`config.mk`:
```
export PLATFORM = ihp-sg13g2
export DESIGN_NAME = mc_seq
export DESIGN_NICKNAME = d
export VERILOG_FILES = /design/src/rtl/mc_pkg.sv /design/src/rtl/mc_align_chk.sv /design/src/rtl/mc_seq.sv
export SDC_FILE = /design/constraint.sdc
export NUM_CORES = 1
export LEC_CHECK = 0
export BUFFER_PORTS_ARGS = -buffer_cell sg13g2_buf_2
export CAP_MARGIN = 40
export CORE_ASPECT_RATIO = 0.9
export CORE_MARGIN = 35
export CORE_UTILIZATION = 40
export CTS_CLUSTER_DIAMETER = 200
export DETAILED_ROUTE_END_ITERATION = 16
export PLACE_DENSITY = 0.76
export SLEW_MARGIN = 20
export SYNTH_ARGS = -nofsm -noshare
export SYNTH_HDL_FRONTEND = slang
export SYNTH_SLANG_ARGS = --single-unit
```
`constraint.sdc`:
```
create_clock -name clk -period 2.2 [get_ports clk]
set_clock_uncertainty 0.05 [all_clocks]
set_input_delay 0 -clock clk [delete_from_list [all_inputs] [get_ports clk]]
set_output_delay 0 -clock clk [all_outputs]
set_load 0.03 [all_outputs]
```
`src/rtl/mc_pkg.sv`:
```
// Shared types and constants for the multicycle sequencer.
package mc_pkg;

  typedef enum logic [2:0] {
    FETCH = 3'd0,
    EXEC  = 3'd1,
    MEM   = 3'd2,
    WB    = 3'd3,
    TRAP  = 3'd4
  } mc_state_t;

  typedef enum logic [1:0] {
    CAUSE_ILLEGAL   = 2'd0,
    CAUSE_FETCH_MIS = 2'd1,
    CAUSE_DATA_MIS  = 2'd2,
    CAUSE_TIMEOUT   = 2'd3
  } mc_cause_t;

  // Access size field, bits [1:0] of the mem mode encoding
  localparam logic [1:0] MODE_B = 2'd0;
  localparam logic [1:0] MODE_H = 2'd1;
  localparam logic [1:0] MODE_W = 2'd2;

  // Full 3-bit mode used for instruction fetch (unsigned word)
  localparam logic [2:0] MODE_FETCH = {1'b0, MODE_W};

  // addi x0, x0, 0
  localparam logic [31:0] NOP_INSN = 32'h0000_0013;

endpackage

```
`src/rtl/mc_align_chk.sv`:
```
// Access alignment checker: flags an address whose low bits do not
// match the natural alignment of the access size.
module mc_align_chk
  import mc_pkg::*;
(
  input  logic [1:0] i_addr_lo,
  input  logic [1:0] i_size,
  output logic       o_misaligned
);

  // Bytes are always aligned; halves need bit 0 clear; word (and the
  // reserved size code) need both low bits clear.
  always_comb begin
    o_misaligned = 1'b0;
    case (i_size)
      MODE_B:  o_misaligned = 1'b0;
      MODE_H:  o_misaligned = i_addr_lo[0];
      default: o_misaligned = |i_addr_lo;
    endcase
  end

endmodule

```
`src/rtl/mc_seq.sv`:
```
// Multicycle sequencer: owns PC, IR and MDR and walks each instruction
// through fetch, execute, memory and writeback over one shared memory
// port with a variable-latency req/ready handshake. Faults park the
// machine in a sticky trap state that only reset clears.
module mc_seq
  import mc_pkg::*;
#(
  parameter int unsigned          XLEN        = 32,
  parameter logic [XLEN-1:0]      RESET_PC    = '0,
  parameter int unsigned          MAX_WAIT    = 0,
  parameter bit                   ALIGN_CHECK = 1'b1
) (
  input  logic            clk,
  input  logic            rst,
  output logic            mem_req,
  output logic            mem_wen,
  output logic [2:0]      mem_mode,
  output logic [XLEN-1:0] mem_addr,
  output logic [XLEN-1:0] mem_wdata,
  input  logic [XLEN-1:0] mem_rdata,
  input  logic            mem_ready,
  output logic [31:0]     ir,
  output logic [XLEN-1:0] pc,
  output logic [XLEN-1:0] mdr,
  input  logic            dec_load,
  input  logic            dec_store,
  input  logic            dec_illegal,
  input  logic [2:0]      dec_mode,
  input  logic            dec_rd_wen,
  input  logic [XLEN-1:0] alu_res,
  input  logic [XLEN-1:0] store_data,
  input  logic [XLEN-1:0] next_pc,
  output logic            reg_wen,
  output logic            wb_sel,
  output logic            retire,
  output logic            trap,
  output logic [1:0]      trap_cause
);

  mc_state_t       r_state;
  logic [XLEN-1:0] r_pc;
  logic [31:0]     r_ir;
  logic [XLEN-1:0] r_mdr;
  logic [31:0]     r_wait;
  logic            r_idle;
  logic            r_trap;
  mc_cause_t       r_cause;

  logic w_fetch_mis_raw;
  logic w_data_mis_raw;
  logic w_fetch_mis;
  logic w_data_mis;
  logic w_timeout;

  mc_align_chk u_fetch_chk (
    .i_addr_lo    (r_pc[1:0]),
    .i_size       (MODE_W),
    .o_misaligned (w_fetch_mis_raw)
  );

  mc_align_chk u_data_chk (
    .i_addr_lo    (alu_res[1:0]),
    .i_size       (dec_mode[1:0]),
    .o_misaligned (w_data_mis_raw)
  );

  assign w_fetch_mis = ALIGN_CHECK && w_fetch_mis_raw;
  assign w_data_mis  = ALIGN_CHECK && w_data_mis_raw;

  // Fires on the last tolerated stalled cycle so req drops right after.
  assign w_timeout = (MAX_WAIT != 0) && mem_req && !mem_ready &&
                     (r_wait == 32'(MAX_WAIT - 1));

  assign pc         = r_pc;
  assign ir         = r_ir;
  assign mdr        = r_mdr;
  assign trap       = r_trap;
  assign trap_cause = r_cause;

  // Port strobes decoded from the current state; r_idle keeps req low for
  // the first cycle after reset so an abandoned transfer is not re-issued
  // back-to-back with the reset edge.
  always_comb begin
    mem_req   = 1'b0;
    mem_wen   = 1'b0;
    mem_mode  = MODE_FETCH;
    mem_addr  = r_pc;
    mem_wdata = store_data;
    reg_wen   = 1'b0;
    wb_sel    = 1'b0;
    retire    = 1'b0;
    case (r_state)
      FETCH: mem_req = !r_idle && !w_fetch_mis;
      MEM: begin
        mem_req  = 1'b1;
        mem_wen  = dec_store;
        mem_mode = dec_mode;
        mem_addr = alu_res;
      end
      WB: begin
        reg_wen = dec_rd_wen & ~dec_store;
        wb_sel  = dec_load;
        retire  = 1'b1;
      end
      default: ;
    endcase
  end

  // Sequencer state, architectural registers, wait counter and trap flag.
  always_ff @(posedge clk) begin
    if (rst) begin
      r_state <= FETCH;
      r_pc    <= RESET_PC;
      r_ir    <= NOP_INSN;
      r_mdr   <= '0;
      r_wait  <= '0;
      r_idle  <= 1'b1;
      r_trap  <= 1'b0;
      r_cause <= CAUSE_ILLEGAL;
    end else begin
      r_idle <= 1'b0;
      case (r_state)
        FETCH: begin
          if (!r_idle) begin
            if (w_fetch_mis) begin
              r_state <= TRAP;
              r_trap  <= 1'b1;
              r_cause <= CAUSE_FETCH_MIS;
            end else if (mem_ready) begin
              r_ir    <= mem_rdata[31:0];
              r_wait  <= '0;
              r_state <= EXEC;
            end else if (w_timeout) begin
              r_wait  <= '0;
              r_state <= TRAP;
              r_trap  <= 1'b1;
              r_cause <= CAUSE_TIMEOUT;
            end else begin
              r_wait <= r_wait + 32'd1;
            end
          end
        end
        EXEC: begin
          r_wait <= '0;
          if (dec_illegal) begin
            r_state <= TRAP;
            r_trap  <= 1'b1;
            r_cause <= CAUSE_ILLEGAL;
          end else if (dec_load || dec_store) begin
            if (w_data_mis) begin
              r_state <= TRAP;
              r_trap  <= 1'b1;
              r_cause <= CAUSE_DATA_MIS;
            end else begin
              r_state <= MEM;
            end
          end else begin
            r_state <= WB;
          end
        end
        MEM: begin
          if (mem_ready) begin
            if (dec_load) r_mdr <= mem_rdata;
            r_wait  <= '0;
            r_state <= WB;
          end else if (w_timeout) begin
            r_wait  <= '0;
            r_state <= TRAP;
            r_trap  <= 1'b1;
            r_cause <= CAUSE_TIMEOUT;
          end else begin
            r_wait <= r_wait + 32'd1;
          end
        end
        WB: begin
          r_pc    <= next_pc;
          r_state <= FETCH;
        end
        TRAP: ;
        default: r_state <= FETCH;
      endcase
    end
  end

endmodule
```
==> impl_metrics.toml, run 1 <==
[critical_path]
cp-end-kind = "flop"
rr_worst_depth = 8
crit_required_ns = 2.33
timing.rr.end = "ir[9]"
r2r_slack_ns = 0.31
crit_type = "flop to flop"
path_max_fanout = 8
worstReg2RegStart = "r_state[2]"
cp-start-kind = "flop"
cp_data_arrival_time_ns = 2.03

[global_route]
grt_pass1_vias = 5469
grt_max_degree = 17
antenna_found_initial = 0
grt_use_total_pct = 8.48
grt_overflow = 0
grt_pass1_wl_um = 44600

[floorplanning]
die_w_um = 229
start_util_pct = 41.1
dieArea_um2 = 49000
ios = 309
die_y_um = 214
coreArea_um2 = 22300
rows = 37
nWellTaps = 0

[routing]
viasPerCell = 5.10
detail_route.iter0.violations = 284
post-route-drc-count = 0
avgRoutedWirePerCell_um = 32.1
totalWireLength_um = 32400
vias = 5148
dr.pass1.iters = 5
postRouteAntennaNets = 0

[synthesis]
syn_avg_cell_area_um2 = 16.6
yosysWarnings = 1
synth-seq-area-share_pct = 55.1
synth-seq-cells = 103
synth_cell_type_count = 27
synth-main-ff-cell = "dfrbpq_1"
syn_area_um2 = 9160
syn_inst = 553

[run]
drv_cap = 0

[clock_network]
tritoncts = "built"
cts_setup_buffers = 0
clockBufferDepth = 2
cts_sinks = 103
clkLatencyLatePin_ns = 0.30
htree_levels = 4
path_clk_slew_ns = 0.03
root_buffer = "buf_8"
cts_made_buffers = 17

[timing]
max_slew_margin_pct = 83.8
rsz0062_at_grt = "no"
setup_tns_ns = 0
clock.fmax_mhz = 529
hold_viol = 0
worst_pin_slew_ns = 0.407
finalMaxSlewViolations = 0
setup_violations = 0
fin_crit_sh_pct = 86.0
drv_fanout = 1
period_minus_slack_ns = 1.89
fin_ws_ns = 0.308
whs_ns = 0.0165

[cells_and_area]
drive_gt1_share_pct = 26.2
fin_nets = 1141
antenna_cells = 0
fillers = 1117
area_growth_pct = 56.3

[power]
p_per_area_nw_per_um2 = 338
ir_drop_mv = 6.73
finalPower_mw = 4.85
leakagePower_nw = 611

[placed_design]
place_ws_ns = 0.695
port_buffers = 244
place_hpwl_um = 23500
place_congestion = 0.645

[worst_hold_path]
hold_path.class = "input pin to flop"
hp-start = "dec_mode[0]"
worstHoldEndpoint = "trap_cause[1]"
worstHoldPathCells = 5

[run_status]
failed_checks = "max-fanout violations"
status = "finished with violations"
[synthesized netlist by cell type (4+ instances only)]
cell type,number,area share [%]
or2_1,5,0.50
nor3_1,7,0.69
inv_1,5,0.30
dfrbpq_1,103,55
buf_1,49,3.9
nor2_1,8,0.63
mux2_1,35,6.9
nand2_1,188,15
nor4_1,4,0.48
a21oi_1,97,9.6
buf_8,8,2.1
and2_1,7,0.69
buf_2,13,1.3
[worst max path at each step]
| stage | startpoint | end | slack, ns | cells past startpoint |
|---|---|---|---|---|
| 3_3_place_gp | r_state[2] | ir[10] | 0.78 | 7 |
| 2_1_floorplan | pc[0] | ir[4] | 1.09 | 6 |
| 3_5_place_dp | r_state[2] | ir[31] | 0.70 | 7 |
| 6_report | r_state[2] | ir[9] | 0.31 | 8 |
| 5_1_grt | r_state[2] | ir[31] | 0.19 | 8 |
| 4_1_cts | r_state[2] | ir[31] | 0.34 | 8 |
[flip-flops by register name (all words and copies together) (netlist names)]
name,flops
ir,32
trap_cause,2
r_state,3
pc,32
trap,1
mdr,32
r_idle,1
[placed cells by master (no fill, tap or decap), types with 3 or more instances in the layout]
cell and instances:
a21oi_1 97, and2_1 7, buf_1 50, buf_16 16
buf_2 246, dfrbpq_1 103, dlygate4sd3_1 106, inv_1 14
mux2_1 35, nand2_1 188, nand2b_1 3, nor2_1 8
nor3_1 7, nor4_1 4, or2_1 5, tiehi 103
[where the power goes]
group	internal, mW	switching (mW)
combinational	0.256	0.302
sequential	2.60	0.0239
clock	1.10	0.559
total	3.96	0.885
[metrics by stage]
stage                     std cells  area [µm²]  utilization [%]
final                          1010       14300             64.2
after global routing           1010       14300             64.2
after CTS                      1010       14300             64.2
after detailed placement        878       11800             52.9
after global placement          878       11800             52.9
after floorplan                 655        9900                -
[cells by family after synthesis]
group           Yosys count  synth area share [%]
flops                   103                  55.1
compound gates          103                  10.4
mux                      35                  6.93
other cells               1                0.0793
simple gates            232                  19.4
buf+inv                  79                  8.08
[cell type report]
class | instances | area [µm²] | share of cell area [%]
multi-input combinational | 370 | 3360 | 23.5
clock inverter | 9 | 49.0 | 0.342
sequential | 103 | 5050 | 35.2
inverter | 6 | 34.5 | 0.241
clock buffer | 17 | 749 | 5.23
timing repair buffer | 402 | 4330 | 30.2
tie | 103 | 748 | 5.22
[critical path, cell delays in order, from the launching register on]
cell and delay (ns):
dfrbpq_1 0.24, nor2_2 0.10, buf_1 0.15, and4_1 0.29
buf_2 0.18, buf_1 0.21, nand2_1 0.09, a21oi_1 0.08
dlygate4sd3_1 0.38
[layer usage]
| metal | wire length [µm] | up-vias | GRT usage (%) |
|---|---|---|---|
| Metal5 | 0 | - | 0 |
| Metal4 | 540 | 0 | 0.0265 |
| Metal3 | 15100 | 112 | 13.9 |
| Metal2 | 16700 | 2369 | 20.7 |
| Metal1 | - | 2667 | - |
[what timing repair did]
| action | CTS | global route |
|---|---|---|
| hold endpoints to repair | 134 | 0 |
| hold buffers | 106 | 0 |
| gates resized for setup | 0 | 0 |
Note: power is estimated with default switching activity, not from simulation.
==> run 2, diff against run 1 <==
HOLD_SLACK_MARGIN = 0.15   (was default)
==> run 2 against run 1 <==
Net effect:
- the flow still finishes with violations (max-fanout violations)
- critical path depth up 1
- die area unchanged
- global-route usage about the same
- first-iteration DRC count down 5.3%
- hold slack better by 0.15 ns
- clock power about the same
- non-clock buffer count up 8
- cell count up 0.79%
- power up 0.21%
- design area up 0.91%
- sequential power about the same
- largest cell class unchanged
- largest power group unchanged
==> impl_metrics.toml, run 2 (synthesis gave the netlist of run 1 again) <==
[placed_design]
place_hpwl_um = 23500
port_buffers = 244
place_congestion = 0.645

[timing]
hold_viol = 0
rsz0062_at_grt = "no"
finalMaxSlewViolations = 0
setup_violations = 0
fin_crit_sh_pct = 90.5
setup_tns_ns = 0
worst_pin_slew_ns = 0.409
clock.fmax_mhz = 502
max_slew_margin_pct = 83.7
period_minus_slack_ns = 1.99
drv_fanout = 1

[cells_and_area]
final_common_cell = "buf_2"
antenna_cells = 0
drive_gt1_share_pct = 26.0
fin_nets = 1149
area_growth_pct = 57.8
layout_common_cells = "buf_2, nand2_1, dlygate4sd3_1, dfrbpq_1, tiehi"

[clock_network]
root_buffer = "buf_8"
htree_levels = 4
path_clk_slew_ns = 0.03
clockBufferDepth = 2
clkLatencyLatePin_ns = 0.30
cts-resized-gates = 0
tritoncts = "built"
cts_made_buffers = 17
cts_sinks = 103

[global_route]
grt_overflow = 0
grt_pass1_vias = 5499
antenna_found_initial = 0
grt_pass1_wl_um = 44900
grt_use_total_pct = 8.51
grt_max_degree = 17

[floorplanning]
start_util_pct = 41.1
coreArea_um2 = 22300
dieArea_um2 = 49000
ios = 309
nWellTaps = 0
die_w_um = 229
die_y_um = 214
rows = 37

[routing]
dr.pass1.iters = 5
detail_route.iter0.violations = 269
vias = 5186
totalWireLength_um = 32600
avgRoutedWirePerCell_um = 32.0
viasPerCell = 5.09
postRouteAntennaNets = 0
post-route-drc-count = 0

[power]
ir_drop_mv = 6.73
p_per_area_nw_per_um2 = 336
leakagePower_nw = 606
finalPower_mw = 4.86

[critical_path]
cp-end-kind = "flop"
path_max_fanout = 3
crit_required_ns = 2.33
cp_data_arrival_time_ns = 2.12
rr_worst_depth = 7
crit_type = "input pin to flop"
cp-start-kind = "input pin"

[run_status]
status = "finished with violations"
failed_checks = "max-fanout violations"

[worst_hold_path]
worstHoldPathCells = 5
hold_path.class = "input pin to flop"

[run]
drv_cap = 0
## run 2: worst paths after layout
check | startpoint | end | slack [ns]
setup / recovery | dec_mode[1] | trap_cause[0] | 0.21
setup reg to reg | r_state[2] | mdr[24] | 0.30
hold reg to reg | trap | trap | 0.24
hold / removal | alu_res[1] | r_state[1] | 0.17
## run 2: repair_timing
| action | in CTS | in global routing |
|---|---|---|
| setup buffers | 0 | 0 |
| hold buffers | 114 | 0 |
| endpoints found under the hold margin | 135 | 0 |
## run 2: layout make-up
| type | count | area [µm²] |
|---|---|---|
| clock buffer | 17 | 749 |
| inverter | 6 | 34.5 |
| fill | 1107 | 7840 |
| multi-input combinational | 370 | 3360 |
| clock inverter | 9 | 49.0 |
| tie | 103 | 748 |
| timing repair buffer | 410 | 4460 |
| sequential | 103 | 5050 |
## run 2: layer usage
metal   track usage, %  wire length [µm]
Metal3            14.0             15200
Metal5               0                 0
Metal4          0.0265               457
Metal2            20.7             16900
## run 2: through the flow
step / setup WS, ns / hold slack [ns] / std cells / cell area, µm² / util, %
3_3_place_gp: 0.775 / -0.0499 / 878 / 11800 / 52.9
3_5_place_dp: 0.695 / -0.0499 / 878 / 11800 / 52.9
6_report: 0.209 / 0.167 / 1018 / 14400 / 64.8
2_1_floorplan: 1.09 / -0.0178 / 655 / 9900 / -
5_1_grt: 0.103 / 0.178 / 1018 / 14400 / 64.8
4_1_cts: 0.201 / 0.172 / 1018 / 14400 / 64.8
## run 2: critical path: stages
cell           delay, ns
dlygate4sd3_1       0.35
buf_2               0.08
a21oi_1             0.03
dlygate4sd3_1       0.38
nor3_1              0.16
dlygate4sd3_1       0.47
o21ai_1             0.11
a221oi_1            0.14
dlygate4sd3_1       0.40
## run 2: power by group
group          internal [mW]  switching, mW  total (mW)
clock                   1.10          0.561        1.66
sequential              2.60         0.0241        2.63
combinational          0.262          0.303       0.566
==> run 3, diff against run 2 <==
clock period = 2.5 ns   (was 2.2 ns; I/O delays follow)
==> run 3 against run 2 <==
Net effect:
- cell count is essentially flat
- highest routed layer unchanged
- the run still ends with max-fanout violations unresolved
- global-route usage is essentially flat
- critical path depth is the same
- non-clock buffer count grew 1
- power shrank 12%
- hold slack gained 0.0038 ns
- core utilization grew 0.17 points
- die area is the same
- register-to-register slack gained 0.23 ns
==> impl_metrics.toml, run 3 (synthesis gave the netlist of run 1 again) <==
[power]
ir_drop_mv = 6.07
leakagePower_nw = 611
p_per_area_nw_per_um2 = 295
finalPower_mw = 4.27

[critical_path]
critPathBufInv = 5
max_stage_delay_ns = 0.47
crit_required_ns = 2.63
crit_chain = "dlygate4sd3_1, buf_2, a21oi_1, dlygate4sd3_1, nor3_1, dlygate4sd3_1, o21ai_1, a221oi_1, dlygate4sd3_1"
cp_data_arrival_time_ns = 2.13
crit_type = "input pin to flop"
path_common_cell = "dlygate4sd3_1"
cp_slowest_cell = "dlygate4sd3_1"
cp-end-kind = "flop"
path_max_fanout = 3
cp_top_family = "buffers and inverters"
cp-start-kind = "input pin"

[floorplanning]
die_w_um = 229
start_util_pct = 41.1
coreArea_um2 = 22300
dieArea_um2 = 49000
die_y_um = 214
rows = 37
ios = 309
nWellTaps = 0

[clock_network]
cts_setup_buffers = 0
htree_levels = 4
root_buffer = "buf_8"
cts_sinks = 103
clkLatencyLatePin_ns = 0.29
clockBufferDepth = 2
cts-resized-gates = 0
cts_made_buffers = 17
path_clk_slew_ns = 0.03
tritoncts = "built"

[global_route]
grt_overflow = 0
grt_pass1_vias = 5437
grt_max_degree = 17
grt_pass1_wl_um = 45200
grt_use_total_pct = 8.55
antenna_found_initial = 0

[cells_and_area]
fin_nets = 1150
multi_input_area_um2 = 3360
final_common_cell = "buf_2"
antenna_cells = 0
register_area_um2 = 5050
fillers = 1060
drive_gt1_share_pct = 25.9
area_growth_pct = 58.2
layout_common_cells = "buf_2, nand2_1, dlygate4sd3_1, dfrbpq_1, tiehi"

[run_status]
failed_checks = "max-fanout violations"
status = "finished with violations"

[timing]
whs_ns = 0.171
setup_tns_ns = 0
setup_violations = 0
clock.fmax_mhz = 500
period_minus_slack_ns = 2.00
worst_pin_slew_ns = 0.433
fin_crit_sh_pct = 80.0
rsz0062_at_grt = "no"
drv_fanout = 1
max_slew_margin_pct = 82.7
finalMaxSlewViolations = 0
hold_viol = 0

[routing]
postRouteAntennaNets = 0
detail_route.iter0.violations = 260
avgRoutedWirePerCell_um = 32.3
dr.pass1.iters = 4
vias = 5181
viasPerCell = 5.08
post-route-drc-count = 0
totalWireLength_um = 33000

[worst_hold_path]
hold_path.class = "input pin to flop"

[placed_design]
place_hpwl_um = 23200
place_congestion = 0.642
port_buffers = 244

[run]
drv_cap = 0
[run 3: stage by stage]
step | setup WS, ns | utilization, % | std cells | area (µm²)
global placement | 0.977 | 52.8 | 876 | 11800
finish | 0.501 | 65.0 | 1019 | 14500
detailed placement | 0.925 | 52.8 | 876 | 11800
CTS | 0.527 | 65.0 | 1019 | 14500
floorplan | 1.39 | - | 655 | 9900
global route | 0.384 | 65.0 | 1019 | 14500
[run 3: cell type report]
class                      count  share of cell area (%)
clock inverter                 9                   0.338
timing repair buffer         411                    31.0
tie                          103                    5.16
sequential                   103                    34.8
inverter                       6                   0.238
clock buffer                  17                    5.17
multi-input combinational    370                    23.2
[run 3: layer usage]
layer	vias up	wire (µm)	track usage (%)
Metal3	84	15100	14.0
Metal1	2687	-	-
Metal4	0	636	0.141
Metal5	-	0	0
Metal2	2410	17200	20.8
[run 3: where the power goes]
| part | switching, mW | internal (mW) |
|---|---|---|
| registers | 0.0217 | 2.29 |
| clock network | 0.488 | 0.968 |
| logic | 0.268 | 0.231 |
[run 3: path summary, 6_finish.rpt]
kind,end,cells after the start,from,slack [ns]
min,r_state[1],5,alu_res[1],0.17
max,trap_cause[0],9,dec_mode[1],0.50
max reg2reg,mdr[24],7,r_state[2],0.53
min reg2reg,trap,2,trap,0.24
[run 3: tightest hold or removal path, delay by kind of cell]
family | cells | cell delay (ns)
simple gates | 3 | 0.35
compound gates | 1 | 0.07
buf+inv | 1 | 0.06
[run 3: timing repair]
item | CTS | global route
endpoints found under the setup margin | 0 | 0
hold endpoints to repair | 135 | 0
hold buffers | 117 | 0
